--- src/rtl/lat_unit_scoreboard.sv ---
// Scoreboard for destination registers of in-flight multi-cycle ops on the
// MDU, AMO and FPU. Each unit holds at most one op. A done pulse starts a short
// settle window so that ID keeps stalling while the result reaches forwarding.
module lat_unit_scoreboard #(
  parameter int unsigned SETTLE_CYCLES = 1,
  parameter int unsigned NUM_UNITS     = 3
) (
  input  logic                 clk,
  input  logic                 reset,
  input  logic                 flush,
  input  logic                 issue_valid,
  input  logic [1:0]           issue_unit,
  input  logic [4:0]           issue_rd,
  input  logic                 issue_fp,
  input  logic                 mdu_done,
  input  logic                 amo_done,
  input  logic                 fpu_done,
  input  logic                 id_valid,
  input  logic [4:0]           id_rs1,
  input  logic [4:0]           id_rs2,
  input  logic [4:0]           id_fp_rs1,
  input  logic [4:0]           id_fp_rs2,
  input  logic [4:0]           id_fp_rs3,
  input  logic [4:0]           id_rd,
  input  logic                 id_rd_fp,
  output logic [NUM_UNITS-1:0] issue_ready,
  output logic                 stall_raw,
  output logic                 stall_waw,
  output logic [31:0]          int_busy_vec,
  output logic [31:0]          fp_busy_vec,
  output logic                 err_sticky
);

  localparam int unsigned CNT_W = 3;
  localparam logic [CNT_W-1:0] SETTLE_LOAD =
    (SETTLE_CYCLES == 0) ? CNT_W'(0) : CNT_W'(SETTLE_CYCLES - 1);

  typedef enum logic [1:0] {
    S_IDLE   = 2'd0,
    S_EXEC   = 2'd1,
    S_SETTLE = 2'd2
  } slot_state_e;

  slot_state_e            state_q [NUM_UNITS];
  slot_state_e            state_d [NUM_UNITS];
  logic [4:0]             rd_q    [NUM_UNITS];
  logic [4:0]             rd_d    [NUM_UNITS];
  logic                   fp_q    [NUM_UNITS];
  logic                   fp_d    [NUM_UNITS];
  logic [CNT_W-1:0]       cnt_q   [NUM_UNITS];
  logic [CNT_W-1:0]       cnt_d   [NUM_UNITS];
  logic                   err_d;

  logic [NUM_UNITS-1:0]   done;
  logic [NUM_UNITS-1:0]   issue_sel;
  logic [NUM_UNITS-1:0]   idle;
  logic [NUM_UNITS-1:0]   exec;

  assign done = NUM_UNITS'({fpu_done, amo_done, mdu_done});

  // Decode per-slot issue targets and current slot phase.
  always_comb begin
    issue_sel = '0;
    idle      = '0;
    exec      = '0;
    for (int u = 0; u < NUM_UNITS; u++) begin
      issue_sel[u] = issue_valid && (issue_unit == 2'(u));
      idle[u]      = (state_q[u] == S_IDLE);
      exec[u]      = (state_q[u] == S_EXEC);
    end
  end

  // Slot state registers and sticky protocol error.
  always_ff @(posedge clk or posedge reset) begin
    if (reset) begin
      for (int u = 0; u < NUM_UNITS; u++) begin
        state_q[u] <= S_IDLE;
        rd_q[u]    <= '0;
        fp_q[u]    <= 1'b0;
        cnt_q[u]   <= '0;
      end
      err_sticky <= 1'b0;
    end else begin
      for (int u = 0; u < NUM_UNITS; u++) begin
        state_q[u] <= state_d[u];
        rd_q[u]    <= rd_d[u];
        fp_q[u]    <= fp_d[u];
        cnt_q[u]   <= cnt_d[u];
      end
      err_sticky <= err_d;
    end
  end

  // Next-state logic per slot; flush wins over issue and done.
  always_comb begin
    for (int u = 0; u < NUM_UNITS; u++) begin
      state_d[u] = state_q[u];
      rd_d[u]    = rd_q[u];
      fp_d[u]    = fp_q[u];
      cnt_d[u]   = cnt_q[u];
      case (state_q[u])
        S_IDLE: begin
          if (issue_sel[u]) begin
            state_d[u] = S_EXEC;
            rd_d[u]    = issue_rd;
            fp_d[u]    = issue_fp;
          end
        end
        S_EXEC: begin
          if (done[u]) begin
            state_d[u] = (SETTLE_CYCLES == 0) ? S_IDLE : S_SETTLE;
            cnt_d[u]   = SETTLE_LOAD;
          end
        end
        S_SETTLE: begin
          if (cnt_q[u] == '0) state_d[u] = S_IDLE;
          else                cnt_d[u]   = cnt_q[u] - CNT_W'(1);
        end
        default: state_d[u] = S_IDLE;
      endcase
      if (flush) state_d[u] = S_IDLE;
    end
  end

  // Protocol violations are ignored by the slots but remembered until reset.
  always_comb begin
    err_d = err_sticky;
    if (!flush) begin
      if (issue_valid && (issue_unit == 2'd3)) err_d = 1'b1;
      if (|(issue_sel & ~idle))                err_d = 1'b1;
      if (|(done & ~exec))                     err_d = 1'b1;
    end
  end

  // Busy vectors and ready flags from registered slot state only.
  always_comb begin
    int_busy_vec = '0;
    fp_busy_vec  = '0;
    issue_ready  = idle;
    for (int u = 0; u < NUM_UNITS; u++) begin
      if (!idle[u]) begin
        if (fp_q[u])              fp_busy_vec[rd_q[u]]  = 1'b1;
        else if (rd_q[u] != 5'd0) int_busy_vec[rd_q[u]] = 1'b1;
      end
    end
  end

  // ID hazard checks against the pending destination sets.
  always_comb begin
    stall_raw = id_valid && (
                  ((id_rs1 != 5'd0) && int_busy_vec[id_rs1]) ||
                  ((id_rs2 != 5'd0) && int_busy_vec[id_rs2]) ||
                  fp_busy_vec[id_fp_rs1] ||
                  fp_busy_vec[id_fp_rs2] ||
                  fp_busy_vec[id_fp_rs3]);
    stall_waw = id_valid && (id_rd_fp ? fp_busy_vec[id_rd] : int_busy_vec[id_rd]);
  end

endmodule

--- config.mk ---
export PLATFORM = ihp-sg13g2
export DESIGN_NAME = lat_unit_scoreboard
export DESIGN_NICKNAME = d
export VERILOG_FILES = /design/src/rtl/lat_unit_scoreboard.sv
export SDC_FILE = /design/constraint.sdc
export NUM_CORES = 1
export LEC_CHECK = 0
export BUFFER_PORTS_ARGS = -buffer_cell sg13g2_buf_2
export CAP_MARGIN = 20
export CORE_MARGIN = 35
export CORE_UTILIZATION = 60
export CTS_CLUSTER_SIZE = 5
export DETAILED_ROUTE_END_ITERATION = 10
export PLACE_DENSITY = 0.79
export SYNTH_ARGS = -nofsm -noshare
export SYNTH_HDL_FRONTEND = slang
export SYNTH_SLANG_ARGS = --single-unit
--- constraint.sdc ---
create_clock -name clk -period 2 [get_ports clk]
set_input_delay 0.1 -clock clk [delete_from_list [all_inputs] [get_ports clk]]
set_output_delay 0.1 -clock clk [all_outputs]
set_load 0.01 [all_outputs]
--- ihp-sg13g2_excerpts/config.mk ---
# Some lines of ihp-sg13g2/config.mk
# A value set with ?= is a default, which the design's own settings replace.
export DONT_USE_CELLS += \
sg13g2_lgcp_1 \
sg13g2_sighold \
sg13g2_slgcp_1 \
sg13g2_dfrbp_2
export IO_PLACER_V ?= Metal2
export IO_PLACER_H ?= Metal3
export CORE_MARGIN ?= 17.5
export PLACE_DENSITY ?= 0.65
export MIN_ROUTING_LAYER    ?= Metal2
export MAX_ROUTING_LAYER    ?= Metal5
--- ihp-sg13g2_excerpts/tech.lef ---
# Some lines of ihp-sg13g2/lef/sg13g2_tech.lef
LAYER Metal1
  TYPE ROUTING ;
  DIRECTION HORIZONTAL ;
  PITCH 0.42 ;
  WIDTH 0.16 ;
END Metal1
LAYER Metal2
  TYPE ROUTING ;
  DIRECTION VERTICAL ;
  PITCH 0.48 ;
  WIDTH 0.20 ;
END Metal2
LAYER Metal3
  TYPE ROUTING ;
  DIRECTION HORIZONTAL ;
  PITCH 0.42 ;
  WIDTH 0.20 ;
END Metal3
LAYER Metal4
  TYPE ROUTING ;
  DIRECTION VERTICAL ;
  PITCH 0.48 ;
  WIDTH 0.20 ;
END Metal4
LAYER Metal5
  TYPE ROUTING ;
  DIRECTION HORIZONTAL ;
  PITCH 0.42 ;
  WIDTH 0.20 ;
END Metal5
# Some lines of ihp-sg13g2/lef/sg13g2_stdcell.lef
SITE CoreSite
  CLASS CORE ;
  SIZE 0.48 BY 3.78 ;
END CoreSite
--- ihp-sg13g2_excerpts/setRC.tcl ---
# Some lines of ihp-sg13g2/setRC.tcl
# kohm/um and pF/um, for estimates until the routed wires are extracted.
set_layer_rc -layer Metal2 -resistance 2.53519E-03 -capacitance 1.69121E-04
set_layer_rc -layer Metal3 -resistance 1.54329E-03 -capacitance 1.82832E-04
set_layer_rc -layer Metal4 -resistance 6.31424E-04 -capacitance 1.66454E-04
set_layer_rc -layer Metal5 -resistance 6.84051E-04 -capacitance 8.57431E-05
set_wire_rc -signal -resistance 2.07259E-03 -capacitance 1.73072E-04
set_wire_rc -clock -resistance 2.48603E-03 -capacitance 1.44812E-04
--- ihp-sg13g2_excerpts/cells.lib ---
/* Excerpt of the cell library that the flow read, with its values unchanged. Cells: for some kinds
   of gate, the type with the most instances after synthesis (run 1). Some cells of the worst setup
   path after layout (run 1) are included. Delay tables are given for some arcs of that path, cut to
   the rows and columns near its slews and loads. Where several tables fit an arc's edges, the
   slowest sets its delay; tables that set no delay on this path are left out. The other tables are
   samples, cut to their first index points. Everything else is left out. */
/* ihp-sg13g2/lib/sg13g2_stdcell_typ_1p20V_25C.lib */
library (sg13g2_stdcell_typ_1p20V_25C) {
  delay_model : table_lookup;
  capacitive_load_unit (1,pf);
  leakage_power_unit : "1pW";
  time_unit : "1ns";
  voltage_unit : "1V";
  nom_temperature : 25;
  nom_voltage : 1.2;
  operating_conditions (sg13g2_stdcell_typ_1p20V_25C) {
    process : 1;
    temperature : 25;
    voltage : 1.2;
  }
  power_lut_template (POWER_7x7ds1) {
    variable_1 : input_transition_time;
    variable_2 : total_output_net_capacitance;
  }
  lu_table_template (TIMING_DELAY_7x7ds1) {
    variable_1 : input_net_transition;
    variable_2 : total_output_net_capacitance;
  }
  cell (sg13g2_a221oi_1) {
    area : 14.5152;
    pin (Y) {
      direction : "output";
      function : "!((A1*A2)+(B1*B2)+C1)";
      timing () {
        related_pin : "A2";
        timing_sense : negative_unate;
        timing_type : combinational;
        when : "(A1 * B1 * !B2 * !C1)";
        cell_rise (TIMING_DELAY_7x7ds1) {
          index_1 ("0.0186, 0.0966, 0.174");
          index_2 ("0.001, 0.0234");
          values ( \
            "0.118621, 0.318279", \
            "0.148888, 0.349803", \
            "0.16945, 0.373222" \
          );
        }
      }
      timing () {
        related_pin : "C1";
        timing_sense : negative_unate;
        timing_type : combinational;
        when : "(A1 * !A2 * !B1 * !B2)";
        cell_fall (TIMING_DELAY_7x7ds1) {
          index_1 ("0.174, 0.3294, 0.6408");
          index_2 ("0.001, 0.0234");
          values ( \
            "0.0638506, 0.158274", \
            "0.0816278, 0.211206", \
            "0.104616, 0.288349" \
          );
        }
      }
    }
    pin (A1) {
      direction : "input";
      capacitance : 0.00296655;
    }
    pin (A2) {
      direction : "input";
      capacitance : 0.00300247;
    }
    pin (B1) {
      direction : "input";
      capacitance : 0.00292453;
    }
    pin (B2) {
      direction : "input";
      capacitance : 0.00302059;
    }
    pin (C1) {
      direction : "input";
      capacitance : 0.0028559;
    }
  }
  cell (sg13g2_buf_1) {
    area : 7.2576;
    cell_leakage_power : 110.317;
    pin (X) {
      direction : "output";
      function : "A";
    }
    pin (A) {
      direction : "input";
      capacitance : 0.00226339;
    }
  }
  cell (sg13g2_buf_2) {
    area : 9.072;
    pin (X) {
      direction : "output";
      function : "A";
      timing () {
        related_pin : "A";
        timing_sense : positive_unate;
        timing_type : combinational;
        cell_fall (TIMING_DELAY_7x7ds1) {
          index_1 ("0.0186, 0.0966, 0.174");
          index_2 ("0.001, 0.0468");
          values ( \
            "0.0610477, 0.122568", \
            "0.0973287, 0.160149", \
            "0.121182, 0.185907" \
          );
        }
      }
    }
    pin (A) {
      direction : "input";
      capacitance : 0.00261926;
    }
  }
  cell (sg13g2_dfrbpq_1) {
    area : 48.9888;
    pin (Q) {
      direction : "output";
      function : "IQ";
      timing () {
        related_pin : "CLK";
        timing_sense : non_unate;
        timing_type : rising_edge;
        cell_fall (TIMING_DELAY_7x7ds1) {
          index_1 ("0.0186, 0.0966, 0.174");
          index_2 ("0.0234, 0.039, 0.0648");
          values ( \
            "0.209118, 0.243731, 0.300859", \
            "0.246853, 0.281603, 0.338701", \
            "0.272107, 0.306819, 0.363899" \
          );
        }
      }
    }
    pin (CLK) {
      direction : "input";
      capacitance : 0.00276968;
    }
    pin (D) {
      direction : "input";
      capacitance : 0.00141962;
    }
    pin (RESET_B) {
      direction : "input";
      capacitance : 0.00508666;
    }
    ff (IQ,IQN) {
      clear : "RESET_B'";
      clocked_on : "CLK";
      next_state : "D";
    }
  }
  cell (sg13g2_inv_1) {
    area : 5.4432;
    cell_leakage_power : 63.0032;
    pin (Y) {
      direction : "output";
      function : "!(A)";
    }
    pin (A) {
      direction : "input";
      capacitance : 0.00286745;
    }
  }
  cell (sg13g2_nor4_1) {
    area : 10.8864;
    cell_leakage_power : 99.7618;
    pin (Y) {
      direction : "output";
      function : "!(A+B+C+D)";
      timing () {
        related_pin : "D";
        timing_sense : negative_unate;
        timing_type : combinational;
        cell_rise (TIMING_DELAY_7x7ds1) {
          index_1 ("0.0186, 0.0966");
          index_2 ("0.001, 0.0234, 0.039");
          values ( \
            "0.0712824, 0.340684, 0.524092", \
            "0.0957404, 0.36616, 0.550425" \
          );
        }
      }
      internal_power () {
        related_pin : "D";
        rise_power (POWER_7x7ds1) {
          index_1 ("0.0186, 0.0966");
          index_2 ("0.001, 0.0234");
          values ( \
            "0.00387126, 0.00420094", \
            "0.00368971, 0.00395253" \
          );
        }
      }
    }
    pin (A) {
      direction : "input";
      capacitance : 0.00298675;
    }
    pin (B) {
      direction : "input";
      capacitance : 0.003003;
    }
    pin (C) {
      direction : "input";
      capacitance : 0.00297233;
    }
    pin (D) {
      direction : "input";
      capacitance : 0.00283259;
    }
  }
  cell (sg13g2_nor4_2) {
    area : 21.7728;
    pin (Y) {
      direction : "output";
      function : "!(A+B+C+D)";
      timing () {
        related_pin : "A";
        timing_sense : negative_unate;
        timing_type : combinational;
        cell_fall (TIMING_DELAY_7x7ds1) {
          index_1 ("0.0186, 0.0966, 0.174, 0.3294, 0.6408");
          index_2 ("0.001, 0.0468");
          values ( \
            "0.0276348, 0.0841821", \
            "0.0613894, 0.131976", \
            "0.0820734, 0.169756", \
            "0.110979, 0.227688", \
            "0.150344, 0.312697" \
          );
        }
      }
    }
    pin (A) {
      direction : "input";
      capacitance : 0.00575888;
    }
    pin (B) {
      direction : "input";
      capacitance : 0.00571716;
    }
    pin (C) {
      direction : "input";
      capacitance : 0.00567206;
    }
    pin (D) {
      direction : "input";
      capacitance : 0.00553397;
    }
  }
  cell (sg13g2_or2_2) {
    area : 10.8864;
    pin (X) {
      direction : "output";
      function : "(A+B)";
      timing () {
        related_pin : "A";
        timing_sense : positive_unate;
        timing_type : combinational;
        cell_fall (TIMING_DELAY_7x7ds1) {
          index_1 ("0.0186, 0.0966");
          index_2 ("0.001, 0.0468");
          values ( \
            "0.120569, 0.199018", \
            "0.151225, 0.230196" \
          );
        }
      }
    }
    pin (A) {
      direction : "input";
      capacitance : 0.00245609;
    }
    pin (B) {
      direction : "input";
      capacitance : 0.00228363;
    }
  }
}
======== Cells and area after synthesis (run 1), for the excerpt's cell types ========
cells by type
  library cell      count  total area (sq um)
  nor4_1            92     1001.5
  buf_1             69     500.8
  inv_1             69     375.6
  a221oi_1          49     711.2
  dfrbpq_1          34     1665.6
  buf_2             25     226.8
  nor4_2            1      21.8
  or2_2             1      10.9
  other types (30)  503    6202.4
  all cells         843    10716.6

======== Slew, load and delay along the final worst setup path (run 1) ========
With extracted wires. A load is pins plus wire; the timer also models wire resistance, so a delay can differ from the table's value at that load.
launch
  path type ............................... register to output
  launch clock arrival .................... 0.2123 ns
arcs
  library cell  arc     edges       input wire delay (ns)  slew at the input (ns)  fanout  load capacitance (pF)  arc delay (ns)
  dfrbpq_1      CLK->Q  rise->fall  0.0000                 0.0375                  5       0.0285                 0.2292
  buf_2         A->X    fall->fall  0.0005                 0.0929                  6       0.0355                 0.1425
  or2_2         A->X    fall->fall  0.0005                 0.0674                  7       0.0371                 0.2016
  nor4_1        D->Y    fall->rise  0.0006                 0.0856                  1       0.0108                 0.2102
  a221oi_1      C1->Y   rise->fall  0.0002                 0.2342                  1       0.0089                 0.1088
  buf_2         A->X    fall->fall  0.0001                 0.1252                  2       0.0239                 0.1375
  buf_2         A->X    fall->fall  0.0007                 0.0509                  4       0.0286                 0.1132
  nor3_1        B->Y    fall->rise  0.0004                 0.0560                  1       0.0068                 0.1352
  nor4_2        A->Y    rise->fall  0.0001                 0.1246                  1       0.0043                 0.0744
  a221oi_1      A2->Y   fall->rise  0.0000                 0.0472                  1       0.0170                 0.2730
  nor4_2        A->Y    rise->fall  0.0005                 0.2698                  1       0.0060                 0.1114
  a21oi_1       A1->Y   fall->rise  0.0001                 0.0748                  1       0.0036                 0.0815
  buf_2         A->X    rise->rise  0.0000                 0.0592                  1       0.0173                 0.1006
end of the path
  data arrival time ....................... 2.1353 ns
  data required time ...................... 1.9000 ns
  setup slack ............................. -0.2353 ns

==> qor.yml, run 1 <==
critical_path:
  cp-start-kind: "flop"
  critical_path.max_fanout: 7
  crit_type: "flop to primary output"
  worstPathRequired_ns: 1.90
  worstPathArrival_ns: 2.14
  cp-end-kind: "primary output"
placement:
  port_buffers: 115
  finalWeightedCongestion: 0.593
  post_dp_cell_area_mm2: 0.0114
  dp.final_hpwl_mm: 27.6
clock_tree:
  cts_sinks: 34
  postCtsHoldBufs: 0
  numCtsBuffers: 9
  path_clk_slew_ns: 0.04
  cts_root_buf: "buf_4"
  cts_tree: "done"
  cts.path.max_buffers: 2
  clk_latency_ns: 0.22
  htree_levels: 3
global_routing:
  grt_pass1_vias: 7550
  grt_pass1_wl_mm: 53.9
  grt_use_total: 0.111
  grt-ovfl-total: 0
  grt_antenna_before_repair: 0
  grt_max_degree: 9
die:
  die_h_um: 204
  ios: 117
  start_util: 0.625
  die_area_mm2: 0.0415
  core_area_mm2: 0.0171
  num_tap_cells: 0
  rows: 34
  die_w_um: 204
sta:
  worst_pin_slew_ns: 0.591
  fin_skew_ns: 0.00396
  final_hold_viol_count: 0
  setup_viol: 2
  timing.hold.ws_ns: 0.0594
  fin_crit_sh: 1.12
  rsz0062_at_grt: "true"
  final.setup.worst_slack_ns: -0.235
  maxClockFrequency_mhz: 447
  slew-limit-headroom: 0.764
  tns_ns: -0.442
  period_needed_ns: 2.24
  drv_fanout: 0
  maxSlewViolCount: 0
flow_run:
  max_cap_viol_count: 0
power:
  pwr-share-seq: 0.421
  intPower_w: 0.00171
  vdd_ir_drop_max_v: 0.00508
  power.switching_w: 0.00102
  pwr-share-clk: 0.123
  power_leakage_nw: 347
  finalPower_w: 0.00274
  p_sw_frac: 0.374
  power.combinational.fraction: 0.456
  p_per_area_mw_per_mm2: 213
yosys:
  yosysMostFrequentCell: "nor4_1"
  netlist_area_mm2: 0.0107
  synth_seq_cells: 34
  synth.distinct_cells: 38
  syn_inst: 843
  synth_top_area_share: 0.155
  syn-num-nets: 890
  synth_top_cell_by_area: "dfrbpq_1"
  synth-warning-count: 1
  synth_area_leaders: "dfrbpq_1, mux4_1, nor4_1, a221oi_1, nor2_1"
  synth.top_cells.by_count: "nor4_1, nor2_1, buf_1, inv_1, nand2_1"
  ys_seq_area_frac: 0.155
  synth_flop_cell: "dfrbpq_1"
  avgSynthCellArea_um2: 12.7
status:
  violations: "negative setup slack"
  run_status: "complete, but fails checks"
routing:
  viasPerCell: 7.66
  drt_iter0_drc: 1038
  wl_mm: 36.7
  drc: 0
  routedWlPerCell_um: 34.4
  antenna_left: 0
  drtPass1Iterations: 5
  vias: 8185
final_layout:
  postLayoutCoreUtil: 0.749
  area_growth_pct: 19.8
  seqCellArea_mm2: 0.00169
  multi_input_area_mm2: 0.00777
  drive_above_1_share: 0.252
  fillCellCount: 773
  layout.nets: 1111
  final_cell_area_mm2: 0.0128
  antennaDiodeCount: 0
hold_path:
  hp-class: "primary input to flop"
## sequential cells by signal, summed over array words and instances (netlist names)
register    count
state_q         6
err_sticky      1
rd_q           15
cnt_q           9
fp_q            3
## worst max-delay path, stage by stage (launching register included)
cell and delay, ns:
dfrbpq_1 0.23, buf_2 0.14, or2_2 0.20, nor4_1 0.21, a221oi_1 0.11, buf_2 0.14, buf_2 0.11, nor3_1 0.14
nor4_2 0.07, a221oi_1 0.27, nor4_2 0.11, a21oi_1 0.08, buf_2 0.10
## final cells by class
type                       instances  share of cell area
inverter                          74              0.0328
timing repair buffer             334               0.217
clock buffer                       9              0.0102
sequential                        34               0.131
tie                                1            0.000565
clock inverter                     6             0.00254
multi-input combinational        610               0.605
## worst paths after layout
kind,startpoint,to,slack [ns],cells past startpoint
worst max-delay path,rd_q[6]$_DFFE_PP0P_,stall_raw,-0.24,12
worst min-delay path,issue_rd[2],rd_q[2]$_DFFE_PP0P_,0.06,3
worst max register to register,state_q[2]$_DFFE_PP0P_,rd_q[5]$_DFFE_PP0P_,0.78,3
worst min register to register,cnt_q[8]$_DFFE_PP0P_,cnt_q[8]$_DFFE_PP0P_,0.29,2
max in group asynchronous,reset,rd_q[12]$_DFFE_PP0P_,1.43,3
min in group asynchronous,reset,rd_q[10]$_DFFE_PP0P_,0.25,2
## stage by stage
step,setup WS (ns),instances
6_report,-0.235,1068
3_3_place_gp,0.00478,961
4_1_cts,-0.0578,1066
5_1_grt,-0.284,1068
3_5_place_dp,-0.0267,961
2_1_floorplan,0.371,843
## power groups by stage
stage	registers, W	clock network (W)	logic (W)
after floorplan	0.00107	0	0.000833
after global placement	0.00113	0	0.000945
after detailed placement	0.00114	0	0.000973
after CTS	0.00114	0.000342	0.00113
after global routing	0.00116	0.000374	0.00130
final	0.00115	0.000337	0.00125
## kinds of logic (layout without fill, tap and decap cells)
group                  count (synthesis)  in the layout  share of synthesized area
AOI/OAI and AO/OA                    141            141                      0.151
other                                  1              1                   0.000677
DFF                                   34             34                      0.155
muxes                                 63             63                      0.177
buffers and inverters                198            423                      0.159
and+or+nand+nor                      406            406                      0.356
## layout by cell type (no fill, tap or decap), drive strengths merged, types with 2 or more instances in the layout
master / instances
inv: 80
nor4: 93
nor2: 86
a21o: 6
or3: 13
nand2: 54
a21oi: 26
or2: 21
nand3b: 5
mux2: 25
and3: 2
buf: 343
dfrbpq: 34
and2: 12
nor2b: 17
a221oi: 49
o21ai: 32
nand3: 18
mux4: 38
a22oi: 28
nand2b: 38
and4: 2
or4: 5
nand4: 11
nor3: 29
## layer usage
metal,global-route usage,wire (um),vias up
Metal5,0.000583,280,-
Metal4,0.0194,5690,51
Metal3,0.161,14800,888
Metal2,0.275,15900,3681
Metal1,-,-,3565
## what timing repair did
action | 4_1_cts | 5_1_grt
setup buffers | 90 | 2
gates resized for setup | 71 | 22
endpoints found under the setup margin | 2 | 2
pin swaps | 41 | 7
No activity file was read; power rests on OpenSTA's default activity.
==> run 2, diff against run 1 <==
--- a/config.mk
+++ b/config.mk
@@ -7,7 +7,7 @@
 export LEC_CHECK = 0
 export BUFFER_PORTS_ARGS = -buffer_cell sg13g2_buf_2
 export CAP_MARGIN = 20
-export CORE_MARGIN = 35
+export CORE_ASPECT_RATIO = 0.7
 export CORE_UTILIZATION = 60
 export CTS_CLUSTER_SIZE = 5
 export DETAILED_ROUTE_END_ITERATION = 10
==> run 2 against run 1 <==
Net effect: clock-buffer cell count unchanged; cell count down 2.2%; global-route usage up 4.6 points; total power up 6.5%; critical path type unchanged; sequential cell count unchanged; the run still ends with negative setup slack unresolved; worst hold slack better by 0.052 ns.
==> qor.yml, run 2 (synthesis results as in run 1) <==
power:
  p_sw_frac: 0.366
  vdd_ir_drop_max_v: 0.00384
  power_leakage_nw: 382
  pwr-share-clk: 0.187
  p_per_area_mw_per_mm2: 228
  power.combinational.fraction: 0.421
  power.switching_w: 0.00107
  pwr-share-seq: 0.392
  intPower_w: 0.00185
global_routing:
  grt_use_total: 0.157
  grt_antenna_before_repair: 0
  grt_pass1_vias: 7579
  grt-ovfl-total: 0
  grt_pass1_wl_mm: 52.8
  grt_max_degree: 9
clock_tree:
  numCtsBuffers: 9
  cts_tree: "done"
  clk_latency_ns: 0.17
  htree_levels: 3
  cts.path.max_buffers: 2
  cts_root_buf: "buf_8"
  path_clk_slew_ns: 0.03
  postCtsHoldBufs: 0
  cts_sinks: 34
final_layout:
  largest_reg_flops: 15
  largestRegisters: "rd_q x15, cnt_q x9, state_q x6"
  postLayoutCoreUtil: 0.731
  layout_commonest_cell: "buf_1"
  antennaDiodeCount: 0
  instances_no_fill: 1045
  area_growth_pct: 19.1
  drive_above_1_share: 0.238
  final_cell_mix: "buf_1, buf_2, nor4_1"
  regMostFlops: "rd_q"
  layout.nets: 1088
routing:
  antenna_left: 0
  drc: 0
  wl_mm: 36.0
  drtPass1Iterations: 6
  drt_iter0_drc: 1278
  routedWlPerCell_um: 34.4
  vias: 8254
  viasPerCell: 7.90
status:
  violations: "negative setup slack"
  run_status: "complete, but fails checks"
critical_path:
  cpPeakStageDelay_ns: 0.26
  critPathSlowestCell: "dfrbpq_1"
  critical_path.max_fanout: 6
  cp-start-kind: "flop"
  crit_top_cell: "buf_1"
  crit_type: "flop to primary output"
  worstPathArrival_ns: 2.04
  worstPathRequired_ns: 1.90
  crit_chain: "buf_1 > nand2_2 > nor2_1 > a221oi_1 > buf_1 > buf_2 > buf_1 > mux4_1 > mux4_1 > a22oi_1 > and4_1 > buf_2"
  cp-end-kind: "primary output"
sta:
  slew-limit-headroom: 0.742
  final.setup.worst_slack_ns: -0.144
  drv_fanout: 0
  timing.hold.ws_ns: 0.111
  maxSlewViolCount: 0
  rsz0062_at_grt: "true"
  fin_skew_ns: 0.00306
  worst_pin_slew_ns: 0.647
  fin_crit_sh: 1.07
  final_hold_viol_count: 0
  setup_viol: 2
  tns_ns: -0.277
  period_needed_ns: 2.14
  maxClockFrequency_mhz: 466
die:
  die_area_mm2: 0.0286
  num_tap_cells: 0
  die_w_um: 195
  start_util: 0.614
  ios: 117
  die_h_um: 147
  core_area_mm2: 0.0175
  rows: 29
placement:
  finalWeightedCongestion: 0.653
  dp.final_hpwl_mm: 27.4
  port_buffers: 115
  placed_cells: 961
hold_path:
  hp-class: "primary input to flop"
flow_run:
  max_cap_viol_count: 0
-- run 2: cell type report --
class | instances | area [um^2]
Clock buffer | 9 | 212
Clock inverter | 6 | 32.7
Fill cell | 782 | 4700
Inverter | 74 | 417
Multi-Input combinational cell | 610 | 7650
Sequential cell | 34 | 1680
Tie cell | 1 | 7.26
Timing Repair Buffer | 311 | 2780
-- run 2: worst paths after layout --
check                           slack, ns  depth (start not counted)                      to              startpoint
worst max-delay path                -0.14                         12               stall_waw     rd_q[4]$_DFFE_PP0P_
worst min-delay path                 0.11                          3    rd_q[12]$_DFFE_PP0P_             issue_rd[2]
worst max register to register       0.73                          3     rd_q[6]$_DFFE_PP0P_  state_q[2]$_DFFE_PP0P_
worst min register to register       0.29                          2  err_sticky$_DFFE_PP0P_  err_sticky$_DFFE_PP0P_
max in group asynchronous            1.19                          4     rd_q[1]$_DFFE_PP0P_                   reset
min in group asynchronous            0.29                          2  state_q[3]$_DFFE_PP0P_                   reset
-- run 2: layer usage --
metal	part of all wire	wire length, um	global-route usage
Metal2	0.41	14600	0.364
Metal5	0.031	1110	0.00761
Metal4	0.13	4590	0.0149
Metal3	0.44	15700	0.256
-- run 2: what timing repair did --
item                       in CTS  in global routing
setup endpoints to repair       2                  2
cloned                          0                  0
pin swaps                      33                 22
gates resized for setup        53                 37
setup buffers                  58                 12
-- run 2: power groups by stage --
stage	Clock, W	Sequential (W)	Combinational, W
finish	0.000546	0.00114	0.00123
global route	0.000577	0.00115	0.00128
CTS	0.000542	0.00113	0.00109
floorplan	0	0.00107	0.000833
global placement	0	0.00113	0.000976
detailed placement	0	0.00114	0.00101
-- run 2: critical path: cells and delay by family (launching register included) --
kind | cells | cell delay [ns]
AND/OR/NAND/NOR | 3 | 0.44
AO/OA/AOI/OAI | 2 | 0.23
flip-flops | 1 | 0.26
buffers and inverters | 5 | 0.54
multiplexers | 2 | 0.41
-- run 2: metrics by stage --
step	total power, W	instance area [um^2]	setup slack, ns
final	0.00291	12800	-0.144
after global placement	0.00211	11400	0.0382
after detailed placement	0.00214	11400	-0.0263
after CTS	0.00277	12400	-0.0442
after global routing	0.00300	12800	-0.244
after floorplan	0.00190	10700	0.371
==> run 3, diff against run 2 <==
--- a/config.mk
+++ b/config.mk
@@ -7,11 +7,13 @@
 export LEC_CHECK = 0
 export BUFFER_PORTS_ARGS = -buffer_cell sg13g2_buf_2
 export CAP_MARGIN = 20
-export CORE_ASPECT_RATIO = 0.7
+export CORE_ASPECT_RATIO = 2
 export CORE_UTILIZATION = 60
 export CTS_CLUSTER_SIZE = 5
 export DETAILED_ROUTE_END_ITERATION = 10
 export PLACE_DENSITY = 0.79
+export REMOVE_ABC_BUFFERS = 1
+export SKIP_CTS_REPAIR_TIMING = 1
 export SYNTH_ARGS = -nofsm -noshare
 export SYNTH_HDL_FRONTEND = slang
 export SYNTH_SLANG_ARGS = --single-unit
==> run 3 against run 2 <==
Net effect: the run still ends with negative setup slack unresolved; sequential cell count did not move; register-to-register slack improved by 0.10 ns; worst hold slack got worse by 0.0028 ns; global-route usage fell by 0.62 points; sequential share of layout area rose by 0.25 points; cell area fell by 0.90%; fmax fell by 0.76%; critical path depth did not move.
==> qor.yml, run 3 (synthesis results as in run 1) <==
global_routing:
  grt-ovfl-total: 0
  grt_max_degree: 9
  grt_antenna_before_repair: 0
  grt_use_total: 0.151
  grt_pass1_wl_mm: 49.4
  grt_pass1_vias: 6885
sta:
  fin_skew_ns: 0.00348
  worst_pin_slew_ns: 0.530
  drv_fanout: 0
  tns_ns: -0.200
  final.setup.worst_slack_ns: -0.160
  rsz0062_at_grt: "true"
  slew-limit-headroom: 0.789
  timing.hold.ws_ns: 0.108
  period_needed_ns: 2.16
  maxSlewViolCount: 0
  setup_viol: 2
  fin_crit_sh: 1.08
  maxClockFrequency_mhz: 463
  final_hold_viol_count: 0
power:
  p_per_area_mw_per_mm2: 232
  vdd_ir_drop_max_v: 0.00624
  finalPower_w: 0.00294
  power_leakage_nw: 367
final_layout:
  area_growth_pct: 18.1
  layout.nets: 1085
  seqCellArea_mm2: 0.00169
  drive_above_1_share: 0.250
  regMostFlops: "rd_q"
  instances_no_fill: 1042
  largest_reg_flops: 15
  antennaDiodeCount: 0
  largestRegisters: "rd_q x15, cnt_q x9, state_q x6"
  final_cell_mix: "buf_1, buf_2, nor4_1"
  multi_input_area_mm2: 0.00765
  layout_commonest_cell: "buf_1"
  fillCellCount: 873
critical_path:
  r2r_end: "rd_q[1]$_DFFE_PP0P_"
  r2r_cells: 3
  reg2reg_slack_ns: 0.83
  cp-end-kind: "primary output"
  crit_type: "flop to primary output"
  worstPathArrival_ns: 2.06
  reg2reg_from: "state_q[1]$_DFFE_PP0P_"
  worstPathRequired_ns: 1.90
  critical_path.max_fanout: 4
  cp-start-kind: "flop"
hold_path:
  holdPathStages: 3
  hp-class: "primary input to flop"
  min_from: "issue_rd[3]"
  holdPathEnd: "rd_q[8]$_DFFE_PP0P_"
flow_run:
  max_cap_viol_count: 0
die:
  die_w_um: 130
  ios: 117
  start_util: 0.615
  die_area_mm2: 0.0290
  num_tap_cells: 0
  rows: 49
  core_area_mm2: 0.0174
  die_h_um: 224
routing:
  vias: 8179
  drt_iter0_drc: 1179
  drc: 0
  drtPass1Iterations: 5
  routedWlPerCell_um: 33.0
  viasPerCell: 7.85
  antenna_left: 0
  wl_mm: 34.4
placement:
  port_buffers: 115
  finalWeightedCongestion: 0.710
  dp.final_hpwl_mm: 28.2
  placed_cells: 975
clock_tree:
  cts_sinks: 34
  htree_levels: 3
  clk_latency_ns: 0.17
  cts_root_buf: "buf_8"
  cts.path.max_buffers: 2
  cts_tree: "done"
  path_clk_slew_ns: 0.03
  numCtsBuffers: 9
status:
  run_status: "complete, but fails checks"
  violations: "negative setup slack"
==> run 3: through the flow <==
step | setup WS [ns] | util | area (um^2)
after floorplan | -0.249 | - | 9420
after global placement | -0.0247 | 0.663 | 11600
after detailed placement | -0.0695 | 0.663 | 11600
after CTS | -0.268 | 0.677 | 11800
after global routing | -0.270 | 0.726 | 12700
final | -0.160 | 0.726 | 12700
==> run 3: worst max path at each step <==
| stage | from | endpoint | slack, ns | depth (start not counted) |
|---|---|---|---|---|
| floorplan | state_q[3]$_DFFE_PP0P_ | stall_raw | -0.25 | 9 |
| global placement | state_q[5]$_DFFE_PP0P_ | stall_raw | -0.02 | 11 |
| detailed placement | state_q[5]$_DFFE_PP0P_ | stall_raw | -0.07 | 11 |
| CTS | state_q[5]$_DFFE_PP0P_ | stall_raw | -0.27 | 11 |
| global route | state_q[0]$_DFFE_PP0P_ | stall_raw | -0.27 | 13 |
| finish | state_q[4]$_DFFE_PP0P_ | stall_raw | -0.16 | 12 |
==> run 3: metal layers <==
metal,routed length (um),track usage,vias up,share of wire
Metal5,204,0,-,0.0059
Metal2,15800,0.412,3761,0.46
Metal1,-,-,3527,-
Metal4,7230,0.0520,54,0.21
Metal3,11200,0.166,837,0.32
==> run 3: cell type report <==
class / count / area share
Tie cell: 1 / 0.000573
Inverter: 74 / 0.0334
Timing Repair Buffer: 308 / 0.208
Clock inverter: 6 / 0.00258
Multi-Input combinational cell: 610 / 0.605
Sequential cell: 34 / 0.134
Clock buffer: 9 / 0.0168
==> run 3: report_power, final <==
group	internal (W)	total, W	switching (W)
combinational	0.000481	0.00123	0.000747
clock	0.000339	0.000539	0.000200
sequential	0.00105	0.00117	0.000117
total	0.00187	0.00294	0.00106
==> run 3: critical path, cell delays in order (launching register included) <==
cell and delay [ns]:
dfrbpq_2 0.18, o21ai_1 0.17, buf_2 0.13, buf_1 0.07, nor2_1 0.06, a221oi_1 0.26, buf_1 0.18, nor3_1 0.07
nor4_1 0.18, a221oi_1 0.18, nor4_2 0.20, a21oi_1 0.10, buf_2 0.10
